## config.mk

```make
export PLATFORM = asap7
export DESIGN_NAME = muldiv_sequencer
export DESIGN_NICKNAME = d
export VERILOG_FILES = /design/src/rtl/muldiv_sequencer.sv
export SDC_FILE = /design/constraint.sdc
export NUM_CORES = 1
export LEC_CHECK = 0
export ABC_AREA = 0
export BUFFER_PORTS_ARGS = -buffer_cell BUFx2_ASAP7_75t_R
export CORE_ASPECT_RATIO = 0.5
export CORE_UTILIZATION = 60
export CORNER = TC
export DETAILED_ROUTE_END_ITERATION = 8
export PLACE_DENSITY = 0.81
export SETUP_SLACK_MARGIN = 5.0
export SYNTH_ARGS = -nofsm -noshare
export SYNTH_HDL_FRONTEND = slang
export SYNTH_SLANG_ARGS = --single-unit
```

## constraint.sdc

```tcl
# times in ps, capacitances in fF
create_clock -name clk -period 900 [get_ports clk]
set_clock_uncertainty 15 [all_clocks]
set_input_delay 45 -clock clk [delete_from_list [all_inputs] [get_ports clk]]
set_output_delay 45 -clock clk [all_outputs]
set_load 2 [all_outputs]
```

## src/rtl/muldiv_sequencer.sv

```systemverilog
// Iterative RV32M multiply/divide unit with a valid/ready request port and a held response.
// Magnitudes are iterated unsigned (shift-add / restoring divide), signs are fixed up on the last step.
module muldiv_sequencer #(
  parameter int XLEN           = 32,
  parameter int BITS_PER_CYCLE = 1
) (
  input  logic            clk,
  input  logic            rst,
  input  logic            req_valid,
  output logic            req_ready,
  input  logic [2:0]      op,
  input  logic [XLEN-1:0] a,
  input  logic [XLEN-1:0] b,
  input  logic            flush,
  output logic            resp_valid,
  input  logic            resp_ready,
  output logic [XLEN-1:0] resp_value,
  output logic            busy
);

  localparam int N_ITER = XLEN / BITS_PER_CYCLE;
  localparam int CNT_W  = (N_ITER > 1) ? $clog2(N_ITER) : 1;

  typedef enum logic [1:0] {IDLE, CALC, DONE} state_t;
  typedef enum logic [2:0] {
    OP_MUL, OP_MULH, OP_MULHSU, OP_MULHU, OP_DIV, OP_DIVU, OP_REM, OP_REMU
  } op_t;

  state_t           state;
  op_t              op_q;
  logic [CNT_W-1:0] counter;
  logic             sign_a, sign_b;
  // Multiply: operand = |a|, acc_lo = remaining multiplier bits, acc_hi = partial product.
  // Divide:   operand = |b|, acc_lo = dividend shifting into quotient, acc_hi = remainder.
  logic [XLEN-1:0]  operand, acc_hi, acc_lo;

  op_t             op_in;
  logic            accept, special, sign_a_in, sign_b_in, div_in;
  logic [XLEN-1:0] special_value, abs_a, abs_b;

  assign req_ready = (state == IDLE) && !flush && !rst;
  assign busy      = (state != IDLE);
  assign accept    = req_valid && req_ready;

  // NOTE: every variable written in always_comb gets a default first, so no path can infer a latch.
  always_comb begin
    op_in         = op_t'(op);
    div_in        = op_in inside {OP_DIV, OP_DIVU, OP_REM, OP_REMU};
    sign_a_in     = (op_in inside {OP_MUL, OP_MULH, OP_MULHSU, OP_DIV, OP_REM}) && a[XLEN-1];
    sign_b_in     = (op_in inside {OP_MUL, OP_MULH, OP_DIV, OP_REM}) && b[XLEN-1];
    special       = 1'b0;
    special_value = '0;
    if (div_in && b == '0) begin
      special       = 1'b1;
      special_value = (op_in inside {OP_REM, OP_REMU}) ? a : '1;
    end else if ((op_in inside {OP_DIV, OP_REM}) &&
                 a == {1'b1, {(XLEN-1){1'b0}}} && b == '1) begin
      special       = 1'b1;
      special_value = (op_in == OP_DIV) ? a : '0;
    end
  end

  assign abs_a = sign_a_in ? -a : a;
  assign abs_b = sign_b_in ? -b : b;

  logic [XLEN-1:0] step_hi, step_lo;
  logic [XLEN:0]   rem_trial, sum;

  always_comb begin
    step_hi   = acc_hi;
    step_lo   = acc_lo;
    rem_trial = '0;
    sum       = '0;
    for (int i = 0; i < BITS_PER_CYCLE; i++) begin
      if (op_q inside {OP_DIV, OP_DIVU, OP_REM, OP_REMU}) begin
        rem_trial = {step_hi, step_lo[XLEN-1]};
        step_lo   = {step_lo[XLEN-2:0], 1'b0};
        if (rem_trial >= {1'b0, operand}) begin
          rem_trial  = rem_trial - {1'b0, operand};
          step_lo[0] = 1'b1;
        end
        step_hi = rem_trial[XLEN-1:0];
      end else begin
        sum                = {1'b0, step_hi} + (step_lo[0] ? {1'b0, operand} : '0);
        {step_hi, step_lo} = {sum, step_lo[XLEN-1:1]};
      end
    end
  end

  logic [2*XLEN-1:0] product, product_fix;
  logic [XLEN-1:0]   result;

  always_comb begin
    product     = {step_hi, step_lo};
    product_fix = (sign_a ^ sign_b) ? -product : product;
    case (op_q)
      OP_MUL:                       result = product_fix[XLEN-1:0];
      OP_MULH, OP_MULHSU, OP_MULHU: result = product_fix[2*XLEN-1:XLEN];
      OP_DIV, OP_DIVU:              result = (sign_a ^ sign_b) ? -step_lo : step_lo;
      default:                      result = sign_a ? -step_hi : step_hi;
    endcase
  end

  // NOTE: datapath registers carry no reset; they are always loaded on accept before being read.
  always_ff @(posedge clk) begin
    if (accept) begin
      op_q    <= op_in;
      sign_a  <= sign_a_in;
      sign_b  <= sign_b_in;
      acc_hi  <= '0;
      acc_lo  <= div_in ? abs_a : abs_b;
      operand <= div_in ? abs_b : abs_a;
    end else if (state == CALC) begin
      acc_hi <= step_hi;
      acc_lo <= step_lo;
    end
  end

  // NOTE: sequential state uses non-blocking assignments so all registers update from pre-edge values.
  always_ff @(posedge clk) begin
    if (rst) begin
      state      <= IDLE;
      resp_valid <= 1'b0;
      resp_value <= '0;
      counter    <= '0;
    end else if (flush) begin
      state      <= IDLE;
      resp_valid <= 1'b0;
      counter    <= '0;
    end else begin
      case (state)
        IDLE: begin
          if (accept) begin
            counter <= '0;
            if (special) begin
              resp_value <= special_value;
              resp_valid <= 1'b1;
              state      <= DONE;
            end else begin
              state <= CALC;
            end
          end
        end
        CALC: begin
          counter <= counter + 1'b1;
          if (counter == CNT_W'(N_ITER - 1)) begin
            resp_value <= result;
            resp_valid <= 1'b1;
            state      <= DONE;
          end
        end
        DONE: begin
          if (resp_ready) begin
            resp_valid <= 1'b0;
            state      <= IDLE;
          end
        end
        default: state <= IDLE;
      endcase
    end
  end

endmodule

```

==> key figures, run 1 <==
Routing
  • Detailed Route WL: 8.77 mm
  • # DRC: 0
  • Via Count: 27,000
  • Antenna viol nets, final: 0
  • Vias/cell: 9.79
  • Average wire per standard cell: 3.19 µm
  • M2 WL: 2.80 mm
  • Iteration-0 DRC Markers: 852
  • M4 wire len: 1.89 mm
  • WL M3: 3.87 mm
  • Pre-Repair DR Iteration Count: 4

Floorplan
  • Initial Utilization: 60.6%
  • Core Area: 494 µm²
  • Die ar.: 598 µm²
  • I/O pin total: 107
  • Die width: 33.6 µm
  • Row cnt: 58
  • DIE HEIGHT: 17.8 µm

GRT
  • First-pass GRT wire length: 12.9 mm
  • Gr ovfl total: 0
  • Tot GR Track Use: 17.0%
  • Largest net degree at the start of global routing: 92
  • Vias in the first global route: 22,500

Synthesis
  • Synth Cell Area: 299 µm²
  • Synth Instances: 2,610
  • Ys flop type: DFFHQNx1
  • Async S/R FF share, synth: 0%
  • Mean Syn Cell Area: 0.115 µm²
  • Synth Register Bits: 141
  • Post-synthesis sequential area ratio: 13.7%
  • Yosys warnings: 1
  • Synth Net Count: 2,684
  • Post-synthesis cell type count: 43

CTS
  • Clk slew on worst S/H paths: 15 ps
  • Total clock sinks: 141
  • Clock root cell: BUFx8
  • Clock buffer depth: 2
  • H-tree Lvls: 4
  • Postcts setup bufs: 0
  • CTS tree: built
  • Clock latency on the worst-skew pair: 85 ps
  • CTS Buf Count: 17

Cells and area
  • Area growth syn-to-layout: 3.92%
  • Multi-input gate area: 236 µm²
  • Non-filler cells, final: 2,754
  • Share of cells above drive strength 1: 41.0%
  • Seq. cell area: 41.2 µm²
  • Ant. Diodes: 0
  • Final #Nets: 2,669
  • Fillers: 2,539

Status
  • Status: finished clean

Power and ir drop
  • Sw Share: 44.8%
  • Leakage: 273 nW
  • Comb power frac: 67.4%
  • Switching power: 0.754 mW
  • Sequential Power Share: 17.0%
  • Internal power: 0.927 mW
  • Power density cells: 5400 nW/µm²
  • Clk pwr share: 15.6%
  • Worst vdd ir: 2.74 mV

Worst setup path
  • Setup crit start kind: register
  • Crit path capture type: register
  • Worst path arrival time: 904 ps
  • Worst EP required: 958 ps
  • Crit-path max FO: 16
  • Type of the worst setup path: register to register

Timing
  • Final period utilization: 94.0%
  • Max Clk Rate: 1180 MHz
  • Fin. max-slew vios: 0
  • Setup TNS: 0 ps
  • # setup viols final: 0
  • RSZ-0062 raised after global routing: no
  • Post-layout min period: 846 ps
  • Worst-margin pin slew: 290 ps
  • Slew HR: 9.47%
  • Final Hold Vio Count: 0

Placed design
  • HPWL after DPL: 6.55 mm
  • RD Place Congestion: 0.679
  • Placed cell count: 2,703
  • Input/output buffers: 106

Flow run
  • Max cap viols: 0

Hold path
  • Worst min-delay path category: input port to register
[layout by cell type (no fill, tap or decap), drive strengths merged, types with 37 or more instances in the layout]
cell,synthesis,final
XNOR2,196,196
OR4,66,66
NOR2,117,117
BUF,211,196
XOR2,63,63
AO21,243,243
INV,141,147
AND3,107,107
AO221,57,57
AND2,185,185
OR3,128,128
DFFHQN,141,141
OR5,37,37
OAI21,57,57
NAND2,130,130
OA21,131,131
AO32,51,51
AOI21,76,76
AND4,66,66
OA211,94,94
OR2,90,90
[critical path: stages, from the launching register on]
cell,delay [ps]
DFFHQNx1,82
INVx1,45
AO22x1,40
AO32x1,49
AO221x1,65
AO32x1,59
OR3x1,68
BUFx6f,45
AO211x2,34
AO22x1,41
OR5x1,73
OR4x1,56
AND2x2,27
XNOR2x2,26
AO221x1,35
AO221x1,32
OA211x2,36
[synthesized netlist by cell type, types with 63 or more instances]
| master | number | share of area, % |
|---|---|---|
| OA21x2 | 131 | 4.5 |
| OR3x1 | 128 | 3.7 |
| XOR2x2 | 63 | 3.4 |
| OR2x2 | 90 | 2.6 |
| INVx1 | 141 | 2.1 |
| AND4x1 | 66 | 2.3 |
| AO21x1 | 243 | 7.1 |
| AND2x2 | 185 | 5.4 |
| BUFx2 | 203 | 4.9 |
| OR4x1 | 66 | 2.3 |
| AOI21x1 | 76 | 3.0 |
| DFFHQNx1 | 141 | 14 |
| NOR2x1 | 117 | 3.4 |
| NAND2x1 | 130 | 3.8 |
| XNOR2x2 | 196 | 11 |
| OA211x2 | 94 | 3.7 |
| AND3x1 | 107 | 3.1 |
[kinds of logic (layout without fill, tap and decap cells)]
group | count (synthesis) | in the layout | synth area share (%)
simple gates | 978 | 978 | 30.5
compound gates | 846 | 846 | 33.1
buf+inv | 352 | 350 | 7.28
xor+xnor | 259 | 259 | 13.9
flops | 141 | 141 | 13.7
fa+ha+maj | 34 | 34 | 1.54
[layout make-up]
cell class / instances / share of cell area (%)
inverter: 141 / 1.99
timing repair buffer: 177 / 4.50
clock buffer: 19 / 1.88
multi-input combinational: 2117 / 76.0
sequential: 141 / 13.2
tap: 146 / 1.37
clock inverter: 13 / 1.01
[sequential cells by signal (all words and copies together), names as in the netlist, 2 cells and up]
name        count
op_q            3
acc_hi         32
state           2
resp_value     32
counter         5
operand        32
acc_lo         32
[final timing paths]
kind	start	end	slack, ps	depth (start not counted)
min reg2reg	acc_lo[2]	acc_lo[2]	40	1
max reg2reg	acc_hi[11]	resp_value[20]	54	16
max	acc_hi[11]	resp_value[20]	54	16
min	op[1]	op_q[1]	5	3
[repair_timing]
action,in CTS,in global routing
hold buffers,19,0
endpoints found under the setup margin,0,0
endpoints found under the hold margin,19,0
gates resized for setup,0,0
[routing by layer]
layer | GRT usage, % | vias to the layer above | part of all wire (%)
M1 | - | 9534 | -
M2 | 39.9 | 14200 | 32
M3 | 31.4 | 2932 | 44
M4 | 9.61 | 245 | 22
M5 | 2.47 | 14 | 2.2
M6 | 0 | 0 | 0.16
M7 | 0 | - | 0
[per-stage QoR]
stage	utilization, %	hold WS (ps)	power [mW]	area, µm²	setup WS, ps
after floorplan	-	26.5	1.26	299	52.1
after global placement	60.9	39.6	1.38	301	89.9
after detailed placement	60.9	39.9	1.39	301	78.6
after CTS	63.0	0.736	1.65	311	74.4
after global routing	63.0	2.23	1.71	311	47.7
final	63.0	4.96	1.68	311	53.8
[power groups by stage]
stage | Sequential (mW) | Clock [mW] | Combinational, mW
6_report | 0.286 | 0.262 | 1.13
5_1_grt | 0.288 | 0.268 | 1.16
4_1_cts | 0.285 | 0.262 | 1.11
3_5_place_dp | 0.290 | 0 | 1.10
3_3_place_gp | 0.290 | 0 | 1.09
2_1_floorplan | 0.265 | 0 | 0.992
(Power assumes the default switching activity.)
==> inputs of run 2 (changes only) <==
--- a/config.mk
+++ b/config.mk
@@ -10,9 +10,11 @@
 export CORE_ASPECT_RATIO = 0.5
 export CORE_UTILIZATION = 60
 export CORNER = TC
+export CTS_BUF_LIST = BUFx16f_ASAP7_75t_R
 export DETAILED_ROUTE_END_ITERATION = 8
 export PLACE_DENSITY = 0.81
 export SETUP_SLACK_MARGIN = 5.0
 export SYNTH_ARGS = -nofsm -noshare
 export SYNTH_HDL_FRONTEND = slang
 export SYNTH_SLANG_ARGS = --single-unit
+export TNS_END_PERCENT = 30
==> run 2 against run 1 <==
Critical path depth did not move. Hold slack got worse by 1.9 ps. Highest routed layer unchanged. Setup slack better by 0.37 ps. Sequential share of layout area about the same. Fmax hardly changed. Die area did not move. Critical endpoint unchanged. Register-to-register slack is essentially flat. Power decreased by 0.27%. Clock power is essentially flat.
==> key figures, run 2 (same netlist as run 1, synthesis figures left out) <==
Routing
  • Iteration-0 DRC Markers: 809 (-5.0%)
  • Detailed Route WL: 8.73 mm (-0.44%)
  • WL M3: 3.83 mm (-1.1%)
  • M2 WL: 2.78 mm (-0.68%)
  • Pre-Repair DR Iteration Count: 5 (+1)
  • Vias/cell: 9.70 (-0.99%)
  • Average wire per standard cell: 3.19 µm (about the same)
  • # DRC: 0 (unchanged)
  • Antenna viol nets, final: 0 (unchanged)
  • Top Metal Used: M6
  • Via Count: 26,600 (-1.5%)
  • M4 wire len: 1.89 mm (-0.32%)

Power and ir drop
  • Pwr Total: 1.68 mW (-0.27%)
  • Leakage: 272 nW (-0.35%)
  • Worst vdd ir: 2.99 mV (+9.0%)
  • Power density cells: 5410 nW/µm² (about the same)

CTS
  • # resized after CTS: 0 (unchanged)
  • H-tree Lvls: 4 (unchanged)
  • Clock root cell: BUFx16f
  • CTS Buf Count: 17 (unchanged)
  • Clock buffer depth: 2 (unchanged)
  • Postcts setup bufs: 0 (unchanged)
  • Clk slew on worst S/H paths: 13 ps (about the same)
  • CTS tree: built
  • Post-cts hold buffer count: 6 (-13)
  • Clock latency on the worst-skew pair: 69 ps (-16 ps)
  • Total clock sinks: 141 (unchanged)

Hold path
  • Worst min-delay path category: input port to register

Floorplan
  • Initial Utilization: 60.6% (unchanged)
  • Die ar.: 598 µm² (unchanged)
  • Core Area: 494 µm² (unchanged)
  • I/O pin total: 107 (unchanged)
  • Row cnt: 58 (unchanged)
  • DIE HEIGHT: 17.8 µm (unchanged)
  • Die width: 33.6 µm (unchanged)

GRT
  • Largest net degree at the start of global routing: 92 (unchanged)
  • Gr ovfl total: 0 (unchanged)
  • Vias in the first global route: 22,400 (-0.31%)
  • Tot GR Track Use: 17.0% (-0.035 points)
  • First-pass GRT wire length: 12.8 mm (-0.22%)

Worst setup path
  • Type of the worst setup path: register to register
  • Worst EP required: 942 ps (-15 ps)
  • Crit-path max FO: 16 (unchanged)
  • Worst path arrival time: 888 ps (-16 ps)
  • Setup crit start kind: register
  • Crit path capture type: register

Timing
  • Worst-margin pin slew: 290 ps (+0.786 ps)
  • RSZ-0062 raised after global routing: no
  • Fin. max-slew vios: 0 (unchanged)
  • # setup viols final: 0 (unchanged)
  • Final period utilization: 94.0% (about the same)
  • Setup TNS: 0 ps (unchanged)
  • Slew HR: 9.23% (-0.25 points)
  • Post-layout min period: 846 ps (-0.370 ps)
  • Final Hold Vio Count: 0 (unchanged)
  • Max Clk Rate: 1180 MHz (about the same)

Cells and area
  • Final #Nets: 2,656 (-0.49%)
  • Share of cells above drive strength 1: 40.7% (-0.30 points)
  • Non-filler cells, final: 2,741 (-0.47%)
  • Fillers: 2,546 (+0.28%)
  • Area growth syn-to-layout: 3.59%
  • Finished Core Util: 62.8% (-0.20 points)
  • Most frequent cells in the layout: AO21x1 (243), XNOR2x2 (196), AND2x2 (185), INVx1 (139), DFFHQNx1 (139)
  • Ant. Diodes: 0 (unchanged)
  • Commonest non-fill, non-tap cell in the layout: AO21x1
  • Design area: 310 µm² (-0.31%)

Placed design
  • Input/output buffers: 106 (unchanged)
  • Post-placement cell area: 301 µm² (unchanged)
  • HPWL after DPL: 6.55 mm (unchanged)
  • RD Place Congestion: 0.679 (unchanged)
  • Placed cell count: 2,703 (unchanged)

Flow run
  • Max cap viols: 0 (unchanged)

Status
  • Status: finished clean
[run 2: changes by cell type in the layout (fill, tap and decap cells not counted)]
cell,before,now
BUFx4f,1,0
BUFx2,125,112
BUFx8,1,0
BUFx24,1,0
BUFx16f,16,18
INVx2,2,3
[run 2: per-stage QoR]
stage          hold slack [ps]  worst slack (ps)
2_1_floorplan             26.5              52.1
3_3_place_gp              39.6              89.9
3_5_place_dp              39.9              78.6
4_1_cts                  0.526              75.8
5_1_grt                   4.45              48.5
6_report                  3.06              54.2
[run 2: routing by layer]
metal | global-route usage (%) | vias up
M7 | 0 | -
M6 | 0 | 0
M5 | 2.42 | 17
M4 | 9.46 | 239
M3 | 31.3 | 2771
M2 | 40.0 | 14000
M1 | - | 9508
[run 2: where the power goes]
group | switching [mW] | leakage [nW] | internal, mW
Sequential | 0.0494 | 31.8 | 0.237
Combinational | 0.590 | 229 | 0.539
Clock | 0.112 | 11.4 | 0.149
[run 2: path summary, 6_finish.rpt]
kind	start	endpoint	slack, ps	cells after the start
setup reg to reg	acc_hi[11]	resp_value[20]	54	16
setup / recovery	acc_hi[11]	resp_value[20]	54	16
hold / removal	op[1]	op_q[1]	3	2
hold reg to reg	acc_lo[2]	acc_lo[2]	40	1
[run 2: area by class of cell]
type	count	area [µm²]	area share [%]
clock buffer	18	5.77	1.86
timing repair buffer	164	13.1	4.21
inverter	141	6.20	2.00
tap	146	4.26	1.37
clock inverter	14	3.21	1.03
multi-input combinational	2117	236	76.2
sequential	141	41.2	13.3
[run 2: worst max-delay path: stages, from the launching register on]
cell and delay, ps:
DFFHQNx1 81, INVx1 45, AO22x1 40, AO32x1 49, AO221x1 64, AO32x1 60
OR3x1 69, BUFx6f 44, AO211x2 34, AO22x1 41, OR5x1 73, OR4x1 56
AND2x2 27, XNOR2x2 26, AO221x1 35, AO221x1 32, OA211x2 36
==> inputs of run 3 (changes only) <==
--- a/config.mk
+++ b/config.mk
@@ -12,7 +12,7 @@
 export CORNER = TC
 export CTS_BUF_LIST = BUFx16f_ASAP7_75t_R
 export DETAILED_ROUTE_END_ITERATION = 8
-export PLACE_DENSITY = 0.81
+export PLACE_DENSITY = 0.8
 export SETUP_SLACK_MARGIN = 5.0
 export SYNTH_ARGS = -nofsm -noshare
 export SYNTH_HDL_FRONTEND = slang
==> run 3 against run 2 <==
The run now ends with max-slew violations unresolved. Setup slack lost 2.3 ps. Register-to-register slack worse by 2 ps. Clock power about the same. Power increased by 0.25%. Utilization about the same. Fmax shrank 0.27%. Combinational power about the same. First-iteration DRC count fell by 5.3%. Flip-flop and latch count stayed put. Final cell count increased by 0.15%. Highest routed layer unchanged.
==> key figures, run 3 (same netlist as run 1, synthesis figures left out) <==
Routing
  • Antenna viol nets, final: 0 (unchanged)
  • Average wire per standard cell: 3.19 µm (about the same)
  • Detailed Route WL: 8.75 mm (+0.16%)
  • Via Count: 26,900 (+1.1%)
  • # DRC: 0 (unchanged)
  • Iteration-0 DRC Markers: 766 (-5.3%)
  • Vias/cell: 9.79 (+0.99%)
  • Pre-Repair DR Iteration Count: 5 (unchanged)

Timing
  • Worst-margin pin slew: 351 ps (+60.2 ps)
  • Setup slack after layout: 51.9 ps (-2.32 ps)
  • Fin. max-slew vios: 31 (+31)
  • # setup viols final: 0 (unchanged)
  • Final Hold Vio Count: 0 (unchanged)
  • Setup TNS: 0 ps (unchanged)
  • Max Clk Rate: 1180 MHz (-0.27%)
  • Slew HR: -9.59% (-19 points)
  • RSZ-0062 raised after global routing: no
  • Post-layout min period: 848 ps (+2.32 ps)
  • Final period utilization: 94.2% (+0.26 points)

GRT
  • Tot GR Track Use: 16.9% (-0.046 points)
  • First-pass GRT wire length: 12.8 mm (-0.54%)
  • Vias in the first global route: 22,400 (-0.23%)
  • Gr ovfl total: 0 (unchanged)
  • Largest net degree at the start of global routing: 81 (-12%)

CTS
  • CTS Buf Count: 17 (unchanged)
  • CTS tree: built
  • Clk slew on worst S/H paths: 13 ps (about the same)
  • Postcts setup bufs: 0 (unchanged)
  • Post-cts hold buffer count: 6 (unchanged)
  • H-tree Lvls: 4 (unchanged)
  • Clock root cell: BUFx16f
  • Total clock sinks: 141 (unchanged)
  • Clock latency on the worst-skew pair: 66 ps (-3 ps)
  • Clock buffer depth: 2 (unchanged)
  • # resized after CTS: 0 (unchanged)

Cells and area
  • Share of cells above drive strength 1: 40.8% (+0.053 points)
  • Final #Nets: 2,660 (+0.15%)
  • Fillers: 2,597 (+2.0%)
  • Most frequent cells in the layout: AO21x1 (243), XNOR2x2 (196), AND2x2 (185), INVx1 (140), DFFHQNx1 (139)
  • Commonest non-fill, non-tap cell in the layout: AO21x1
  • Seq. cell area: 41.2 µm² (unchanged)
  • Ant. Diodes: 0 (unchanged)
  • Multi-input gate area: 236 µm² (unchanged)
  • Area growth syn-to-layout: 3.53% (about the same)

Worst setup path
  • Crit path capture type: register
  • Crit-path max FO: 19 (+3)
  • R2R cell count: 16 (unchanged)
  • Worst EP required: 940 ps (-2 ps)
  • CP startpoint: acc_hi[11]
  • Type of the worst setup path: register to register
  • R2R setup slack: 52 ps (-2 ps)
  • Setup crit start kind: register
  • Worst r2r src: acc_hi[11]
  • FF-to-FF End: resp_value[20]
  • CP endpoint: resp_value[20]
  • Worst path arrival time: 888 ps (about the same)

Floorplan
  • DIE HEIGHT: 17.8 µm (unchanged)
  • Core Area: 494 µm² (unchanged)
  • I/O pin total: 107 (unchanged)
  • Die ar.: 598 µm² (unchanged)
  • Initial Utilization: 60.6% (unchanged)
  • Row cnt: 58 (unchanged)
  • Die width: 33.6 µm (unchanged)

Status
  • Failing checks: max-slew violations
  • Status: finished, violations left

Power and ir drop
  • Power density cells: 5420 nW/µm² (+0.31%)
  • Leakage: 272 nW (+0.13%)
  • Worst vdd ir: 2.96 mV (-0.84%)

Placed design
  • HPWL after DPL: 6.54 mm (-0.16%)
  • Input/output buffers: 106 (unchanged)
  • Worst slack, placed: 81.8 ps (+3.18 ps)
  • RD Place Congestion: 0.681 (+0.28%)

Flow run
  • Max cap viols: 0 (unchanged)

Hold path
  • Worst min-delay path category: input port to register
run 3: per-layer routing:
layer	track usage, %	up-vias	wire length, µm
M7	0	-	0
M6	0.340	0	24
M5	1.88	12	141
M4	9.39	230	1860
M3	31.6	2915	3930
M2	39.7	14200	2790
M1	-	9517	-
run 3: power breakdown:
| part | switching, mW | internal [mW] |
|---|---|---|
| Clock | 0.107 | 0.154 |
| Sequential | 0.0486 | 0.237 |
| Combinational | 0.594 | 0.540 |
run 3: area by class of cell:
type,instances,share of cell area [%]
Multi-Input combinational cell,2117,76.3
Clock inverter,13,0.795
Tap cell,146,1.37
Inverter,141,2.00
Sequential cell,141,13.3
Timing Repair Buffer,168,4.29
Clock buffer,19,1.97
run 3: critical path, cell delays in order, from the launching register on:
cell      delay (ps)
DFFHQNx1          82
INVx1             44
AO22x1            40
AO32x1            49
AO221x1           64
AO32x1            61
OR3x1             69
BUFx6f            46
AO211x2           35
AO22x1            39
OR5x1             72
OR4x1             55
AND2x2            27
XNOR2x2           26
AO221x1           36
AO221x1           32
OA211x2           36
run 3: how the worst min path moves through the flow:
stage | from | end | slack (ps) | cells after the start
final | rst | resp_value[30] | 8 | 3
after detailed placement | acc_lo[10] | acc_lo[10] | 40 | 1
after CTS | rst | resp_value[30] | 3 | 3
after global routing | rst | resp_value[30] | 6 | 3
after global placement | acc_lo[3] | acc_lo[3] | 40 | 1
after floorplan | flush | state[1] | 26 | 1
run 3: metrics by stage:
stage	total power [mW]	hold slack, ps	cells	instance area, µm²	util, %
global placement	1.39	39.6	2707	301	60.9
global route	1.71	6.30	2745	310	62.8
finish	1.68	7.79	2745	310	62.8
detailed placement	1.39	40.0	2707	301	60.9
floorplan	1.26	26.5	2610	299	-
CTS	1.65	2.55	2745	310	62.8
